File: src/rtl/inst_loader_pkg.sv
// Shared types and constants for the boot-time instruction loader.
package inst_loader_pkg;

    // Frame parser states: two header bytes, payload words, checksum, then a terminal state.
    typedef enum logic [2:0] {
        HDR0,
        HDR1,
        DATA,
        CSUM,
        DONE,
        ERR
    } loaderState_t;

    localparam int HDR_BYTES      = 2;
    localparam int BYTES_PER_WORD = 4;

    // Word index to byte address, matching the fetch-side addressing.
    function automatic logic [31:0] wordToByteAddr(input logic [15:0] wordIdx);
        return {14'd0, wordIdx, 2'b00};
    endfunction

endpackage

File: src/rtl/inst_loader_byte_assembler.sv
// Collects stream bytes little-endian into 32-bit words; flags the 4th byte of each word.
module byte_assembler
    import inst_loader_pkg::*;
(
    input  logic        i_clk,
    input  logic        i_rst,
    input  logic        i_clear,
    input  logic        i_valid,
    input  logic [7:0]  i_byte,
    output logic        o_wordValid,
    output logic [31:0] o_word
);

    logic [1:0]  r_byteIdx;
    logic [23:0] r_shift;

    // Shift each accepted byte in from the top so the first byte ends up least significant.
    always_ff @(posedge i_clk) begin
        if (!i_rst || i_clear) begin
            r_byteIdx <= 2'd0;
            r_shift   <= 24'd0;
        end else if (i_valid) begin
            r_byteIdx <= r_byteIdx + 2'd1;
            r_shift   <= {i_byte, r_shift[23:8]};
        end
    end

    assign o_wordValid = i_valid && (r_byteIdx == 2'(BYTES_PER_WORD - 1));
    assign o_word      = {i_byte, r_shift};

endmodule

File: src/rtl/inst_loader.sv
// Boot loader: parses a length-prefixed, XOR-checked program image from a byte
// stream, writes it into instruction memory and releases the CPU once it checks out.
module inst_loader
    import inst_loader_pkg::*;
#(
    parameter int DEPTH_WORDS = 1024
)
(
    input  logic        clk,
    input  logic        rst,
    input  logic        in_valid,
    input  logic [7:0]  in_data,
    output logic        in_ready,
    output logic        im_we,
    output logic [31:0] im_adr,
    output logic [31:0] im_wdata,
    output logic        cpu_rst,
    output logic        done,
    output logic        error,
    output logic [15:0] words_loaded
);

    localparam logic [31:0] DEPTH_LIMIT = 32'(DEPTH_WORDS);

    loaderState_t r_state;
    loaderState_t w_nextState;

    logic        w_accept;
    logic [15:0] r_len;
    logic [15:0] w_hdrLen;
    logic        w_lenBad;
    logic [17:0] r_byteCnt;
    logic [17:0] w_payloadBytes;
    logic        w_lastByte;
    logic [7:0]  r_xor;

    logic        w_asmIn;
    logic        w_asmClear;
    logic        w_asmValid;
    logic [31:0] w_asmWord;

    logic        r_imWe;
    logic [31:0] r_imAdr;
    logic [31:0] r_imWdata;
    logic [15:0] r_wordsLoaded;

    assign w_accept       = in_valid && in_ready;
    assign w_hdrLen       = {in_data, r_len[7:0]};
    assign w_lenBad       = (w_hdrLen == 16'd0) || ({16'd0, w_hdrLen} > DEPTH_LIMIT);
    assign w_payloadBytes = {r_len, 2'b00};
    assign w_lastByte     = ((r_byteCnt + 18'd1) == w_payloadBytes);
    assign w_asmIn        = w_accept && (r_state == DATA);
    assign w_asmClear     = w_accept && (r_state == HDR0);

    byte_assembler u_assembler (
        .i_clk       (clk),
        .i_rst       (rst),
        .i_clear     (w_asmClear),
        .i_valid     (w_asmIn),
        .i_byte      (in_data),
        .o_wordValid (w_asmValid),
        .o_word      (w_asmWord)
    );

    // State register.
    always_ff @(posedge clk) begin
        if (!rst) begin
            r_state <= HDR0;
        end else begin
            r_state <= w_nextState;
        end
    end

    // Next-state decode: advance only on accepted bytes; DONE and ERR hold until reset.
    always_comb begin
        w_nextState = r_state;
        case (r_state)
            HDR0: if (w_accept) w_nextState = HDR1;
            HDR1: if (w_accept) w_nextState = w_lenBad ? ERR : DATA;
            DATA: if (w_accept && w_lastByte) w_nextState = CSUM;
            CSUM: if (w_accept) w_nextState = (in_data == r_xor) ? DONE : ERR;
            DONE: w_nextState = DONE;
            ERR:  w_nextState = ERR;
            default: w_nextState = ERR;
        endcase
    end

    // Status outputs decoded from state; the CPU stays in reset unless the image checked out.
    always_comb begin
        in_ready = 1'b0;
        done     = 1'b0;
        error    = 1'b0;
        cpu_rst  = 1'b1;
        case (r_state)
            HDR0, HDR1, DATA, CSUM: in_ready = rst;
            DONE: begin
                done    = 1'b1;
                cpu_rst = 1'b0;
            end
            ERR: error = 1'b1;
            default: error = 1'b1;
        endcase
    end

    // Header capture, payload byte count, running XOR and the registered memory write port.
    always_ff @(posedge clk) begin
        if (!rst) begin
            r_len         <= 16'd0;
            r_byteCnt     <= 18'd0;
            r_xor         <= 8'd0;
            r_imWe        <= 1'b0;
            r_imAdr       <= 32'd0;
            r_imWdata     <= 32'd0;
            r_wordsLoaded <= 16'd0;
        end else begin
            r_imWe <= w_asmValid;
            if (w_asmValid) begin
                r_imAdr       <= wordToByteAddr(r_wordsLoaded);
                r_imWdata     <= w_asmWord;
                r_wordsLoaded <= r_wordsLoaded + 16'd1;
            end
            if (w_accept) begin
                case (r_state)
                    HDR0: begin
                        r_len[7:0] <= in_data;
                        r_byteCnt  <= 18'd0;
                        r_xor      <= 8'd0;
                    end
                    HDR1: r_len[15:8] <= in_data;
                    DATA: begin
                        r_byteCnt <= r_byteCnt + 18'd1;
                        r_xor     <= r_xor ^ in_data;
                    end
                    default: ;
                endcase
            end
        end
    end

    assign im_we        = r_imWe;
    assign im_adr       = r_imAdr;
    assign im_wdata     = r_imWdata;
    assign words_loaded = r_wordsLoaded;

endmodule

File: config.mk
export PLATFORM = asap7
export DESIGN_NAME = inst_loader
export DESIGN_NICKNAME = d
export VERILOG_FILES = /design/src/rtl/inst_loader_pkg.sv /design/src/rtl/inst_loader_byte_assembler.sv /design/src/rtl/inst_loader.sv
export SDC_FILE = /design/constraint.sdc
export NUM_CORES = 1
export LEC_CHECK = 0
export BUFFER_PORTS_ARGS = -buffer_cell BUFx3_ASAP7_75t_R
export CORE_MARGIN = 0.75
export CORE_UTILIZATION = 45
export CORNER = TC
export DETAILED_ROUTE_END_ITERATION = 16
export GPL_TIMING_DRIVEN = 0
export PLACE_DENSITY_LB_ADDON = 0.2
export SLEW_MARGIN = 20
export SYNTH_ARGS = -nofsm -noshare
export SYNTH_HDL_FRONTEND = slang
export SYNTH_HIERARCHICAL = 1
export SYNTH_MINIMUM_KEEP_SIZE = 0
export SYNTH_SLANG_ARGS = --single-unit
export TNS_END_PERCENT = 20
File: constraint.sdc
# times in ps, capacitances in fF
create_clock -name clk -period 600 [get_ports clk]
set_input_delay 120 -clock clk [delete_from_list [all_inputs] [get_ports clk]]
set_output_delay 120 -clock clk [all_outputs]
set_load 1 [all_outputs]
Word level (Yosys, flattened, before mapping). Cells that the tools add are included.

Add/sub/neg operators: 3. Bitwise operators: 1. Multiplexer cells: 13. Eq/ne operators: 11. Reductions and logical operators: 17. Magnitude comparators: 1.

Operators with widths (number): $pmux 18 s2 (1); $add 18x1->18 const B (1); $eq 18x18->1 (1); $add 16x1->16 const B (1); $gt 16x11->1 const B (1); $logic_not 16->1 (1); $pmux 8 s2 (1); $mux 3 (5); $pmux 3 s5 (1); $eq 8x8->1 (1); $xor 8x8->8 (1); $eq 3x2->1 const B (2); $ne 2x2->1 const B (3); $reduce_and 2->1 (3); $logic_and 1x1->1 (5); $mux 1 (5); $reduce_or 5->1 (1); $reduce_and 4->1 (1); $reduce_or 4->1 (1); $eq 3x1->1 const B (1); $eq 3x3->1 const B (1); $logic_not 3->1 (1); $add 2x1->2 const B (1); $eq 2x2->1 const B (1); 4 further kinds (5).

Input port bits: 11. Bits in registers: 136. Output and inout bits: 85.

Longest topological paths before layout. Gate-level depths: netlist of run 1.

Word-level depth: 7. Depth in mapped cells: 19. Mapped depth without buffers: 15.

Modules after synthesis. The synthesis of run 1 kept the hierarchy.

Modules (own cells, without submodules): inst_loader (instances 1, area an instance 83.296 µm², cells each 671, seq. area each 32.076 µm²); byte_assembler (instances 1, area an instance 15.863 µm², cells each 124, seq. area each 7.582 µm²).

Worst setup path before layout of run 1. Ideal clock, no wire load.

Path type: in2reg. Start: in in_valid. End: reg r_wordsLoaded[15] (netlist: words_loaded[15]). Stages: 18. Setup slack: -34.8 ps. Required time: 585.1 ps. Arrival time: 619.9 ps. Path buffers: 3. Cells stage by stage: NAND3x1 NOR2x1 NAND2x1 INVx1 BUFx2 INVx4 BUFx12f OR3x1 INVx1 BUFx2 INVx1 OR3x1 OR2x2 OR5x1 OR5x1 OR2x2 XNOR2x1 AND2x4.

Word-level cells in the longest chain between the ends: 3.

Ends and longest elaborated chain: start: declaration (RTL line inst_loader.sv:11) `input logic in_valid,`; $logic_and 1x1->1 (RTL line inst_loader.sv:47) `assign w_accept = in_valid && in_ready;`; $logic_and 1x1->1 (RTL line inst_loader.sv:52) `assign w_asmIn = w_accept && (r_state == DATA);`; via w_asmIn (RTL line inst_loader.sv:37) `logic w_asmIn;`; $logic_and 1x1->1 (RTL line inst_loader_byte_assembler.sv:28) `assign o_wordValid = i_valid && (r_byteIdx == 2'(BYTES_PER_WORD - 1));`; via w_asmValid (RTL line inst_loader.sv:39) `logic w_asmValid;`; end signal: assignment (RTL line inst_loader.sv:120) `r_wordsLoaded <= r_wordsLoaded + 16'd1;`; end: declaration (RTL line inst_loader.sv:45) `logic [15:0] r_wordsLoaded;`.

The timed path passes the listed nets, and every way through them passes these cells. A chain may end at the register's enable or synchronous reset.

Worst setup path after layout of run 1.
Start: reg r_state[1]. End: reg r_wordsLoaded[15] (netlist: words_loaded[15]).

Word-level cells in the longest chain between the ends: 6. Elaborated cells on any way between the ends: 9. Classes of those cells: eq/ne (3); mux (1); reduce/logical (5).

Ends and longest elaborated chain: start: declaration (RTL line inst_loader.sv:25) `loaderState_t r_state;`; start signal: assignment (RTL line inst_loader.sv:70) `r_state <= w_nextState;`; $eq 3x2->1, or another cell as far along (RTL line inst_loader.sv:52, inst_loader.sv:94); $reduce_or 4->1 (RTL line inst_loader.sv:94) `case (r_state)`; $mux 1 (RTL line inst_loader.sv:94); $logic_and 1x1->1 (RTL line inst_loader.sv:47); $logic_and 1x1->1 (*) (RTL line inst_loader.sv:52); via w_asmIn (RTL line inst_loader.sv:37); $logic_and 1x1->1 (*) (RTL line inst_loader_byte_assembler.sv:28); via w_asmValid (RTL line inst_loader.sv:39).

Mark *: on every way through the listed nets, which the timed path passes. The rest lies on a longest branch.

==> results of run 1 <==
-- cell type report --
| class | instances | area [um^2] |
|---|---|---|
| Clock inverter | 7 | 0.5978 |
| Clock buffer | 25 | 4.928 |
| Multi-Input combinational cell | 462 | 48.23 |
| Tap cell | 108 | 3.149 |
| Tie cell | 16 | 0.6998 |
| Sequential cell | 136 | 39.66 |
| Buffer | 78 | 6.328 |
| Inverter | 118 | 5.278 |
| Fill cell | 1172 | 99.42 |
| Timing Repair Buffer | 85 | 7.436 |
-- cells in the mapped netlist --
cell type / instances
AOI21x1: 2
OR3x1: 21
OA21x2: 47
BUFx12f: 1
NAND2x1: 105
BUFx3: 2
BUFx6f: 3
OR3x2: 1
BUFx4f: 2
AOI211x1: 1
OA211x2: 97
OR2x2: 11
TIELOx1: 1
OA22x2: 1
AO21x1: 16
AND5x1: 3
AND2x2: 9
AOI22x1: 2
XNOR2x2: 23
AO32x1: 1
OAI21x1: 5
AO221x1: 1
BUFx2: 70
OR4x1: 12
DFFHQNx1: 136
XNOR2x1: 1
AO21x2: 1
NOR2x1: 28
XOR2x2: 5
NAND3x1: 1
AND4x1: 5
INVx1: 117
AO22x1: 2
AND3x1: 42
AND2x4: 2
NOR3x1: 5
AND3x2: 1
INVx4: 1
OR5x1: 8
OAI22x1: 3
-- metrics by stage --
stage	hold slack (ps)	setup WS, ps
after floorplan	66.45	1.698
after global placement	68.08	-66.92
after detailed placement	69.91	-66.66
after CTS	70.33	6.996
after global routing	72.29	10.63
final	71.07	27.11
-- tightest hold or removal path, stage by stage (launching register included) --
cell and delay, ps:
DFFHQNx1 53, OA21x2 24, NOR2x1 8
-- routing by layer --
layer,global-route usage,routed length [um]
M5,0.02356,42
M7,0,0
M2,0.2235,825
M6,0,0
M4,0.02119,164
M3,0.1673,892
-- flip-flops by register name, summed over array words and instances (netlist names) --
register               count
im_wdata                  32
u_assembler/r_shift       24
r_byteCnt                 18
im_adr                    16
r_len                     16
words_loaded              16
r_xor                      8
r_state                    3
u_assembler/r_byteIdx      2
im_we                      1
-- cell usage in the layout, fill, tap and decap left out, types with 2 or more instances in the layout --
master,synthesis,final
DFFHQNx1,136,136
INVx1,117,113
NAND2x1,105,104
OA211x2,97,97
BUFx3,2,90
BUFx2,70,67
OA21x2,47,47
AND3x1,42,42
NOR2x1,28,28
XNOR2x2,23,23
OR3x1,21,21
BUFx10,0,20
AO21x1,16,16
TIELOx1,1,16
OR4x1,12,12
OR2x2,11,11
AND2x2,9,9
OR5x1,8,8
INVx3,0,6
XOR2x2,5,5
NOR3x1,5,5
AND4x1,5,5
OAI21x1,5,5
BUFx6f,3,4
BUFx4f,2,4
INVx2,0,3
AND5x1,3,3
OAI22x1,3,3
AO22x1,2,2
AOI22x1,2,2
AOI21x1,2,2
AND2x4,2,2
INVx6,0,2
-- worst min path at each step --
stage | end | slack (ps) | depth (start not counted) | startpoint
6_report | im_adr[2] | 71 | 2 | im_adr[2]
5_1_grt | r_len[9] | 72 | 2 | in_data[1]
4_1_cts | im_adr[2] | 70 | 2 | im_adr[2]
3_3_place_gp | im_adr[2] | 68 | 2 | im_adr[2]
3_5_place_dp | im_adr[2] | 70 | 2 | im_adr[2]
2_1_floorplan | im_adr[2] | 66 | 2 | im_adr[2]
-- report_power, final --
part	switching, mW	total (mW)	leakage [nW]	internal, mW
Clock	0.111	0.285	8.01	0.174
Combinational	0.0199	0.0400	86.8	0.0200
Sequential	0.00234	0.275	29.8	0.273
Total	0.133	0.600	125	0.467
-- kinds of logic after synthesis --
family | synth area share
buffers and inverters | 0.1151
flip-flops | 0.3999
AND/OR/NAND/NOR | 0.2357
XOR/XNOR | 0.04705
other | 0.0004411
AO/OA/AOI/OAI | 0.2017
-- what timing repair did --
item / 4_1_cts / 5_1_grt
pin swaps: 0 / 0
hold buffers: 0 / 0
endpoints found under the setup margin: 1 / 1
setup buffers: 0 / 6
gates resized for setup: 6 / 1
==> flow_summary_export.csv, run 1 <==
group,metric,value,unit
outcome,status,"finished, final reports clean",
placement,portBuffers,79,
pwr,peakVddDrop,2247,uV
drt,first_pass_iters,4,
floorplan,fp.coreArea,215.7,um^2
clock_tree,tritoncts,"done",
drt,wire_per_inst,1.859,um
floorplan,start_util,0.4597,
floorplan,ios,96,
sta,worst_pin_slew,79.16,ps
clock_tree,cts_made_buffers,17,
sta,fin_skew,9.952,ps
synthesis,synth_area_leaders,"DFFHQNx1 (40%), OA211x2 (11%), NAND2x1 (9.3%)",
global_route,grt_pass1_wl,3042,um
sta,drv_slew,0,
synthesis,ys_seq_area_frac,0.3999,
global_route,grt_pass1_vias,6230,
sta,final-hold-violation-count,0,
setup_path,reg2reg_from,"r_state[1]",
setup_path,path_class,"reg -> reg",
pwr,power,0.6000,mW
finish,final_cell_area,116.3,um^2
setup_path,crit_arrival,643,ps
clock_tree,cts.htree.levels,4,
synthesis,ys_seq_elements,136,
floorplan,fp.dieW,16.34,um
sta,maxSlewHeadroom,0.7526,
setup_path,crit_path_end,"words_loaded[15]",
floorplan,die-area,267.1,um^2
placement,dpl.cell_count,997,
sta,max_freq,1.746,GHz
synthesis,yosysWarnings,33,
drt,vias,6966,
floorplan,die_h,16.34,um
finish,fin_nets,925,
placement,gp_congestion,0.5568,
drt,drt-initial-drc-count,166,
clock_tree,clk_path_buf_depth,2,
finish,utilization,0.5391,
worst_hold_path,hold_path.class,"reg -> reg",
setup_path,reg2reg_setup_slack,27,ps
setup_path,cp_slowest_cell,"OR5x1",
synthesis,avgSynthCellArea,0.1247,um^2
synthesis,yosysTopAreaCell,"DFFHQNx1",
synthesis,syn_inst,795,
global_route,grt_max_degree,17,
pwr,leakage,124.6,nW
global_route,grt_use_total,0.08884,
run,drv_cap,0,
finish,drive_gt1_frac,0.4315,
drt,drc,0,
clock_tree,clock-sinks,136,
sta,rsz0062_at_grt,"no",
sta,final.period_utilization,0.9548,
floorplan,rows,54,
setup_path,crit_family,"simple AND/OR/NAND/NOR gates",
setup_path,worstReg2RegEnd,"words_loaded[15]",
synthesis,ys_types,40,
setup_path,required,670,ps
setup_path,cp-start-kind,"flop",
setup_path,path_buf_inv,9,
sta,final.min_clock_period,572.9,ps
synthesis,netlist.area_leader.share,0.3999,
setup_path,worstPathMaxFanout,10,
clock_tree,path_clk_slew,15,ps
finish,syn_to_final_growth,17.29,%
sta,setup_viol,0,
placement,dp_hpwl,1425,um
setup_path,crit_start,"r_state[1]",
synthesis,syn_area,99.16,um^2
pwr,powerDensity,5159,nW/um^2
global_route,grt-ovfl-total,0,
drt,drt-vias-per-instance,6.730,
clock_tree,cts_root_buf,"BUFx4",
drt,wl,1924,um
setup_path,max_stage_delay,59,ps
setup_path,critPathCaptureType,"flop",
finish,n_antenna_cell,0,
setup_path,cp.depth,19,
sta,setup_tns,0,ps
finish,final_cells,1035,
setup_path,r2r_cells,19,
placement,place_area,110.0,um^2
clock_tree,clkLatencyLatePin,87,ps
drt,ant_nets,0,
setup_path,crit_chain,"BUFx3 -> INVx3 -> AND2x2 -> NAND2x2 -> INVx2 -> BUFx6f -> INVx4 -> BUFx12f -> OR3x1 -> INVx1 -> BUFx3 -> INVx2 -> OR3x1 -> OR2x2 -> OR5x1 -> OR5x1 -> OR2x2 -> XNOR2x1 -> AND2x4",
No activity file was read; power rests on OpenSTA's default activity.
==> run 2: changes to the inputs <==
--- a/config.mk
+++ b/config.mk
@@ -6,11 +6,11 @@
 export NUM_CORES = 1
 export LEC_CHECK = 0
 export BUFFER_PORTS_ARGS = -buffer_cell BUFx3_ASAP7_75t_R
-export CORE_MARGIN = 0.75
+export CORE_MARGIN = 1.2
 export CORE_UTILIZATION = 45
 export CORNER = TC
 export DETAILED_ROUTE_END_ITERATION = 16
-export GPL_TIMING_DRIVEN = 0
+export GPL_TIMING_DRIVEN = 1
 export PLACE_DENSITY_LB_ADDON = 0.2
 export SLEW_MARGIN = 20
 export SYNTH_ARGS = -nofsm -noshare
==> flow_summary_export.csv, run 2 (synthesis gave the netlist of run 1 again) <==
group,metric,value,unit
outcome,status,"finished, final reports clean",
placement,dpl.cell_count,926,
sta,maxSlewHeadroom,0.3309,
setup_path,required,669,ps
pwr,power.switching,0.1384,mW
floorplan,ios,96,
sta,final-hold-violation-count,0,
sta,rsz0062_at_grt,"no",
placement,portBuffers,79,
clock_tree,cts_root_buf,"BUFx4",
clock_tree,cts_setup_buffers,0,
finish,final_cell_area,111.0,um^2
placement,gp_congestion,0.5634,
finish,largest_reg_flops,32,
global_route,grt_max_degree,114,
sta,worst_pin_slew,214.1,ps
drt,first_pass_iters,4,
setup_path,cp.depth,15,
clock_tree,tritoncts,"done",
finish,final_common_cell,"DFFHQNx1",
floorplan,fp.coreArea,215.7,um^2
pwr,peakVddDrop,1928,uV
clock_tree,cts_made_buffers,17,
pwr,leakage,114.5,nW
sta,final.period_utilization,0.8850,
clock_tree,clkLatencyLatePin,84,ps
drt,wl,1890,um
clock_tree,clock-sinks,136,
drt,drt-vias-per-instance,7.103,
floorplan,fp.dieW,17.24,um
drt,vias,6798,
sta,drv_slew,0,
sta,setup_tns,0,ps
clock_tree,post_cts_resized,0,
finish,final_cells,957,
setup_path,crit_family,"simple AND/OR/NAND/NOR gates",
placement,dp_hpwl,1299,um
global_route,grt-ovfl-total,0,
drt,ant_nets,0,
pwr,internal_power,0.4877,mW
setup_path,worstPathMaxFanout,9,
pwr,p_clk_frac,0.505,
pwr,powerDensity,5640,nW/um^2
floorplan,start_util,0.4597,
placement,place_area,104.4,um^2
pwr,pwr-share-comb,0.055,
finish,drive_gt1_frac,0.3757,
setup_path,cp_slowest_cell,"DFFHQNx1",
sta,max_freq,1.883,GHz
global_route,grt_pass1_vias,6168,
clock_tree,cts.htree.levels,4,
floorplan,die-area,297.4,um^2
floorplan,die_h,17.24,um
global_route,grt_pass1_wl,3034,um
floorplan,rows,54,
clock_tree,path_clk_slew,16,ps
pwr,swShare,0.2211,
finish,syn_to_final_growth,11.97,%
sta,whs,71.94,ps
setup_path,worstReg2RegEnd,"words_loaded[15]",
finish,fin_nets,848,
clock_tree,clk_path_buf_depth,2,
setup_path,cp-start-kind,"flop",
global_route,grt_use_total,0.07744,
setup_path,reg2reg_from,"r_state[1]",
drt,wire_per_inst,1.975,um
worst_hold_path,hold_path.class,"reg -> reg",
setup_path,crit_path_end,"words_loaded[15]",
setup_path,path_class,"reg -> reg",
setup_path,crit_chain,"INVx1 -> AND2x2 -> NAND2x2 -> INVx2 -> INVx4 -> OR3x1 -> INVx1 -> INVx2 -> OR3x1 -> OR2x2 -> OR5x1 -> OR5x1 -> OR2x2 -> XNOR2x1 -> AND2x4",
clock_tree,ctsHoldBuffers,0,
setup_path,max_stage_delay,77,ps
drt,drc,0,
pwr,pwr-share-seq,0.440,
setup_path,crit_arrival,600,ps
setup_path,crit_start,"r_state[1]",
run,drv_cap,0,
sta,fin_skew,5.653,ps
setup_path,path_buf_inv,5,
setup_path,reg2reg_setup_slack,69,ps
sta,setup_viol,0,
setup_path,critPathCaptureType,"flop",
finish,layout_common_cells,"DFFHQNx1 (136), INVx1 (115), NAND2x1 (104), OA211x2 (97), BUFx3 (85)",
finish,n_antenna_cell,0,
sta,final.min_clock_period,531.0,ps
drt,drt-initial-drc-count,242,
setup_path,r2r_cells,15,
==> run 2: cell count changes in the layout (fill, tap and decap cells not counted), sizes merged <==
cell,previous run,this run
INV,125,124
BUF,188,109
CKINVDC,0,2
==> run 2: layout make-up <==
| cell class | count | area [um^2] |
|---|---|---|
| Clock buffer | 23 | 5.395 |
| Clock inverter | 8 | 1.210 |
| Fill cell | 1105 | 104.7 |
| Inverter | 118 | 5.234 |
| Multi-Input combinational cell | 462 | 48.10 |
| Sequential cell | 136 | 39.66 |
| Tap cell | 108 | 3.149 |
| Tie cell | 16 | 0.6998 |
| Timing Repair Buffer | 86 | 7.582 |
==> run 2: routing by layer <==
metal | global-route usage | share of wire | wire (um)
M7 | 0 | 0 | 0
M3 | 0.1462 | 0.47 | 885
M5 | 0.01998 | 0.022 | 42
M2 | 0.1905 | 0.43 | 811
M4 | 0.02150 | 0.080 | 151
M6 | 0 | 0 | 0
==> run 2: tightest hold or removal path: stages (launching register included) <==
cell and delay [ps]:
DFFHQNx1 48, INVx1 10, OA211x2 31
==> run 2: worst min-delay path by stage <==
stage                                       from          end  slack [ps]  cells after the start
after floorplan                        im_adr[2]    im_adr[2]          66                      2
after global placement                 im_adr[2]    im_adr[2]          69                      2
after detailed placement               im_adr[2]    im_adr[2]          71                      2
after CTS                 u_assembler/r_shift[7]  im_wdata[7]          72                      2
after global routing                    in_valid   r_state[2]          71                      3
final                     u_assembler/r_shift[7]  im_wdata[7]          72                      2
==> run 2: metrics by stage <==
stage                 util  setup slack, ps  total power, mW
finish              0.5147            68.99           0.6262
CTS                 0.5147            72.46           0.6285
detailed placement  0.4841            52.04           0.3181
floorplan                -            1.698           0.3144
global route        0.5147            54.69           0.6391
global placement    0.4841            57.30           0.3177
==> run 2: power groups by stage <==
| stage | clock network, mW | registers (mW) | logic, mW |
|---|---|---|---|
| after floorplan | 0 | 0.283 | 0.0311 |
| after global placement | 0 | 0.284 | 0.0339 |
| after detailed placement | 0 | 0.284 | 0.0342 |
| after CTS | 0.319 | 0.275 | 0.0343 |
| after global routing | 0.328 | 0.275 | 0.0360 |
| final | 0.317 | 0.275 | 0.0345 |
==> run 3: changes to the inputs <==
--- a/config.mk
+++ b/config.mk
@@ -5,7 +5,7 @@
 export SDC_FILE = /design/constraint.sdc
 export NUM_CORES = 1
 export LEC_CHECK = 0
-export BUFFER_PORTS_ARGS = -buffer_cell BUFx3_ASAP7_75t_R
+export BUFFER_PORTS_ARGS = -buffer_cell BUFx2_ASAP7_75t_R
 export CORE_MARGIN = 1.2
 export CORE_UTILIZATION = 45
 export CORNER = TC
==> flow_summary_export.csv, run 3 (synthesis gave the netlist of run 1 again) <==
group,metric,value,unit
clock_tree,cts.htree.levels,4,
drt,wire_per_inst,2.008,um
sta,rsz0062_at_grt,"no",
sta,final.period_utilization,0.8917,
drt,ant_nets,0,
drt,drt-m2-wl,825,um
floorplan,fp.dieW,17.24,um
clock_tree,post_cts_resized,0,
finish,final_common_cell,"DFFHQNx1",
setup_path,path_class,"reg -> reg",
finish,syn_to_final_growth,10.06,%
finish,drive_gt1_frac,0.3750,
sta,final-hold-violation-count,0,
pwr,leakage,109.0,nW
clock_tree,path_clk_slew,17,ps
setup_path,r2r_cells,15,
global_route,grt-ovfl-total,0,
worst_hold_path,min_path_cells,2,
finish,ff_latch_area,39.66,um^2
setup_path,required,670,ps
finish,multi_input_area,48.10,um^2
setup_path,critPathCaptureType,"flop",
pwr,peakVddDrop,1693,uV
drt,wl,1920,um
setup_path,worstPathMaxFanout,9,
placement,portBuffers,79,
setup_path,max_stage_delay,78,ps
setup_path,cp_slowest_cell,"DFFHQNx1",
drt,drc,0,
finish,utilization,0.5059,
floorplan,die_h,17.24,um
finish,layout_common_cells,"DFFHQNx1 (136), INVx1 (115), NAND2x1 (104), OA211x2 (97), BUFx2 (79)",
finish,largest_reg_flops,32,
placement,place_area,103.3,um^2
global_route,grt_pass1_wl,3052,um
sta,final.min_clock_period,535.0,ps
finish,final_cells,956,
drt,drt-vias-per-instance,7.025,
finish,final_cell_area,109.1,um^2
floorplan,fp.coreArea,215.7,um^2
outcome,status,"finished, final reports clean",
floorplan,ios,96,
pwr,swShare,0.2170,
finish,fin_nets,848,
floorplan,start_util,0.4597,
clock_tree,cts_root_buf,"BUFx4",
pwr,power.switching,0.1328,mW
worst_hold_path,hold_path.class,"reg -> reg",
pwr,internal_power,0.4793,mW
drt,first_pass_iters,4,
drt,wl_m4,147,um
run,drv_cap,0,
setup_path,crit_arrival,605,ps
sta,drv_slew,0,
setup_path,cp-start-kind,"flop",
pwr,pwr-share-seq,0.450,
clock_tree,clk_path_buf_depth,2,
global_route,grt_use_total,0.07737,
clock_tree,clock-sinks,136,
sta,max_freq,1.869,GHz
pwr,powerDensity,5611,nW/um^2
drt,top_layer,"M5",
finish,fillers,1170,
drt,vias,6716,
clock_tree,ctsHoldBuffers,0,
placement,dpl.cell_count,926,
setup_path,crit_chain,"INVx1 -> AND2x2 -> NAND2x2 -> INVx2 -> INVx4 -> OR3x1 -> INVx1 -> INVx2 -> OR3x1 -> OR2x2 -> OR5x1 -> OR5x1 -> OR2x2 -> XNOR2x1 -> AND2x4",
global_route,grt_pass1_vias,6279,
clock_tree,clkLatencyLatePin,84,ps
setup_path,path_buf_inv,5,
placement,gp_congestion,0.5571,
sta,worst_pin_slew,205.9,ps
drt,wl_m3,910,um
placement,dp_hpwl,1304,um
clock_tree,cts_made_buffers,17,
global_route,grt_max_degree,114,
setup_path,cp.depth,15,
finish,n_antenna_cell,0,
pwr,p_clk_frac,0.495,
clock_tree,tritoncts,"done",
floorplan,rows,54,
setup_path,crit_family,"simple AND/OR/NAND/NOR gates",
drt,drt-initial-drc-count,228,
clock_tree,cts_setup_buffers,0,
sta,setup_viol,0,
sta,setup_tns,0,ps
floorplan,die-area,297.4,um^2
sta,maxSlewHeadroom,0.3566,
sta,fin_skew,6.005,ps
pwr,pwr-share-comb,0.055,
run 3: final timing paths:
path              startpoint               end  slack (ps)
hold reg to reg    im_adr[2]         im_adr[2]          70
setup reg to reg  r_state[1]  words_loaded[15]          65
setup / recovery  r_state[1]  words_loaded[15]          65
hold / removal     im_adr[2]         im_adr[2]          70
run 3: area by class of cell:
cell class              count  share of cell area
flip-flops and latches    136              0.3634
inverters                 118             0.04796
repair buffers             86             0.05892
clock buffers              24             0.04876
multi-input cells         462              0.4407
well taps                 108             0.02886
clock inverters             6            0.004943
tie cells                  16            0.006413
run 3: stage by stage:
stage | hold WS [ps] | power [mW] | setup slack (ps)
4_1_cts | 70.58 | 0.6148 | 71.75
6_report | 69.85 | 0.6123 | 64.96
2_1_floorplan | 66.45 | 0.3144 | 1.698
5_1_grt | 72.60 | 0.6251 | 45.79
3_5_place_dp | 70.13 | 0.3176 | 49.87
3_3_place_gp | 69.26 | 0.3171 | 54.05
run 3: power groups by stage:
stage          clock network, mW  logic (mW)  registers, mW
2_1_floorplan                  0      0.0311          0.283
3_3_place_gp                   0      0.0333          0.284
3_5_place_dp                   0      0.0337          0.284
4_1_cts                    0.306      0.0338          0.275
5_1_grt                    0.315      0.0355          0.275
6_report                   0.303      0.0338          0.275
run 3: metal layers:
metal | global-route usage | vias to the layer above
M5 | 0.01687 | 0
M6 | 0 | 0
M4 | 0.02527 | 56
M7 | 0 | -
M3 | 0.1500 | 327
M1 | - | 2690
M2 | 0.1849 | 3643
run 3: worst reg2reg max path, stage by stage, from the launching register on:
cell and delay [ps]:
DFFHQNx1 78, INVx1 47, AND2x2 39, NAND2x2 19, INVx2 19, INVx4 8
OR3x1 30, INVx1 16, INVx2 10, OR3x1 40, OR2x2 37, OR5x1 53
OR5x1 57, OR2x2 32, XNOR2x1 15, AND2x4 21
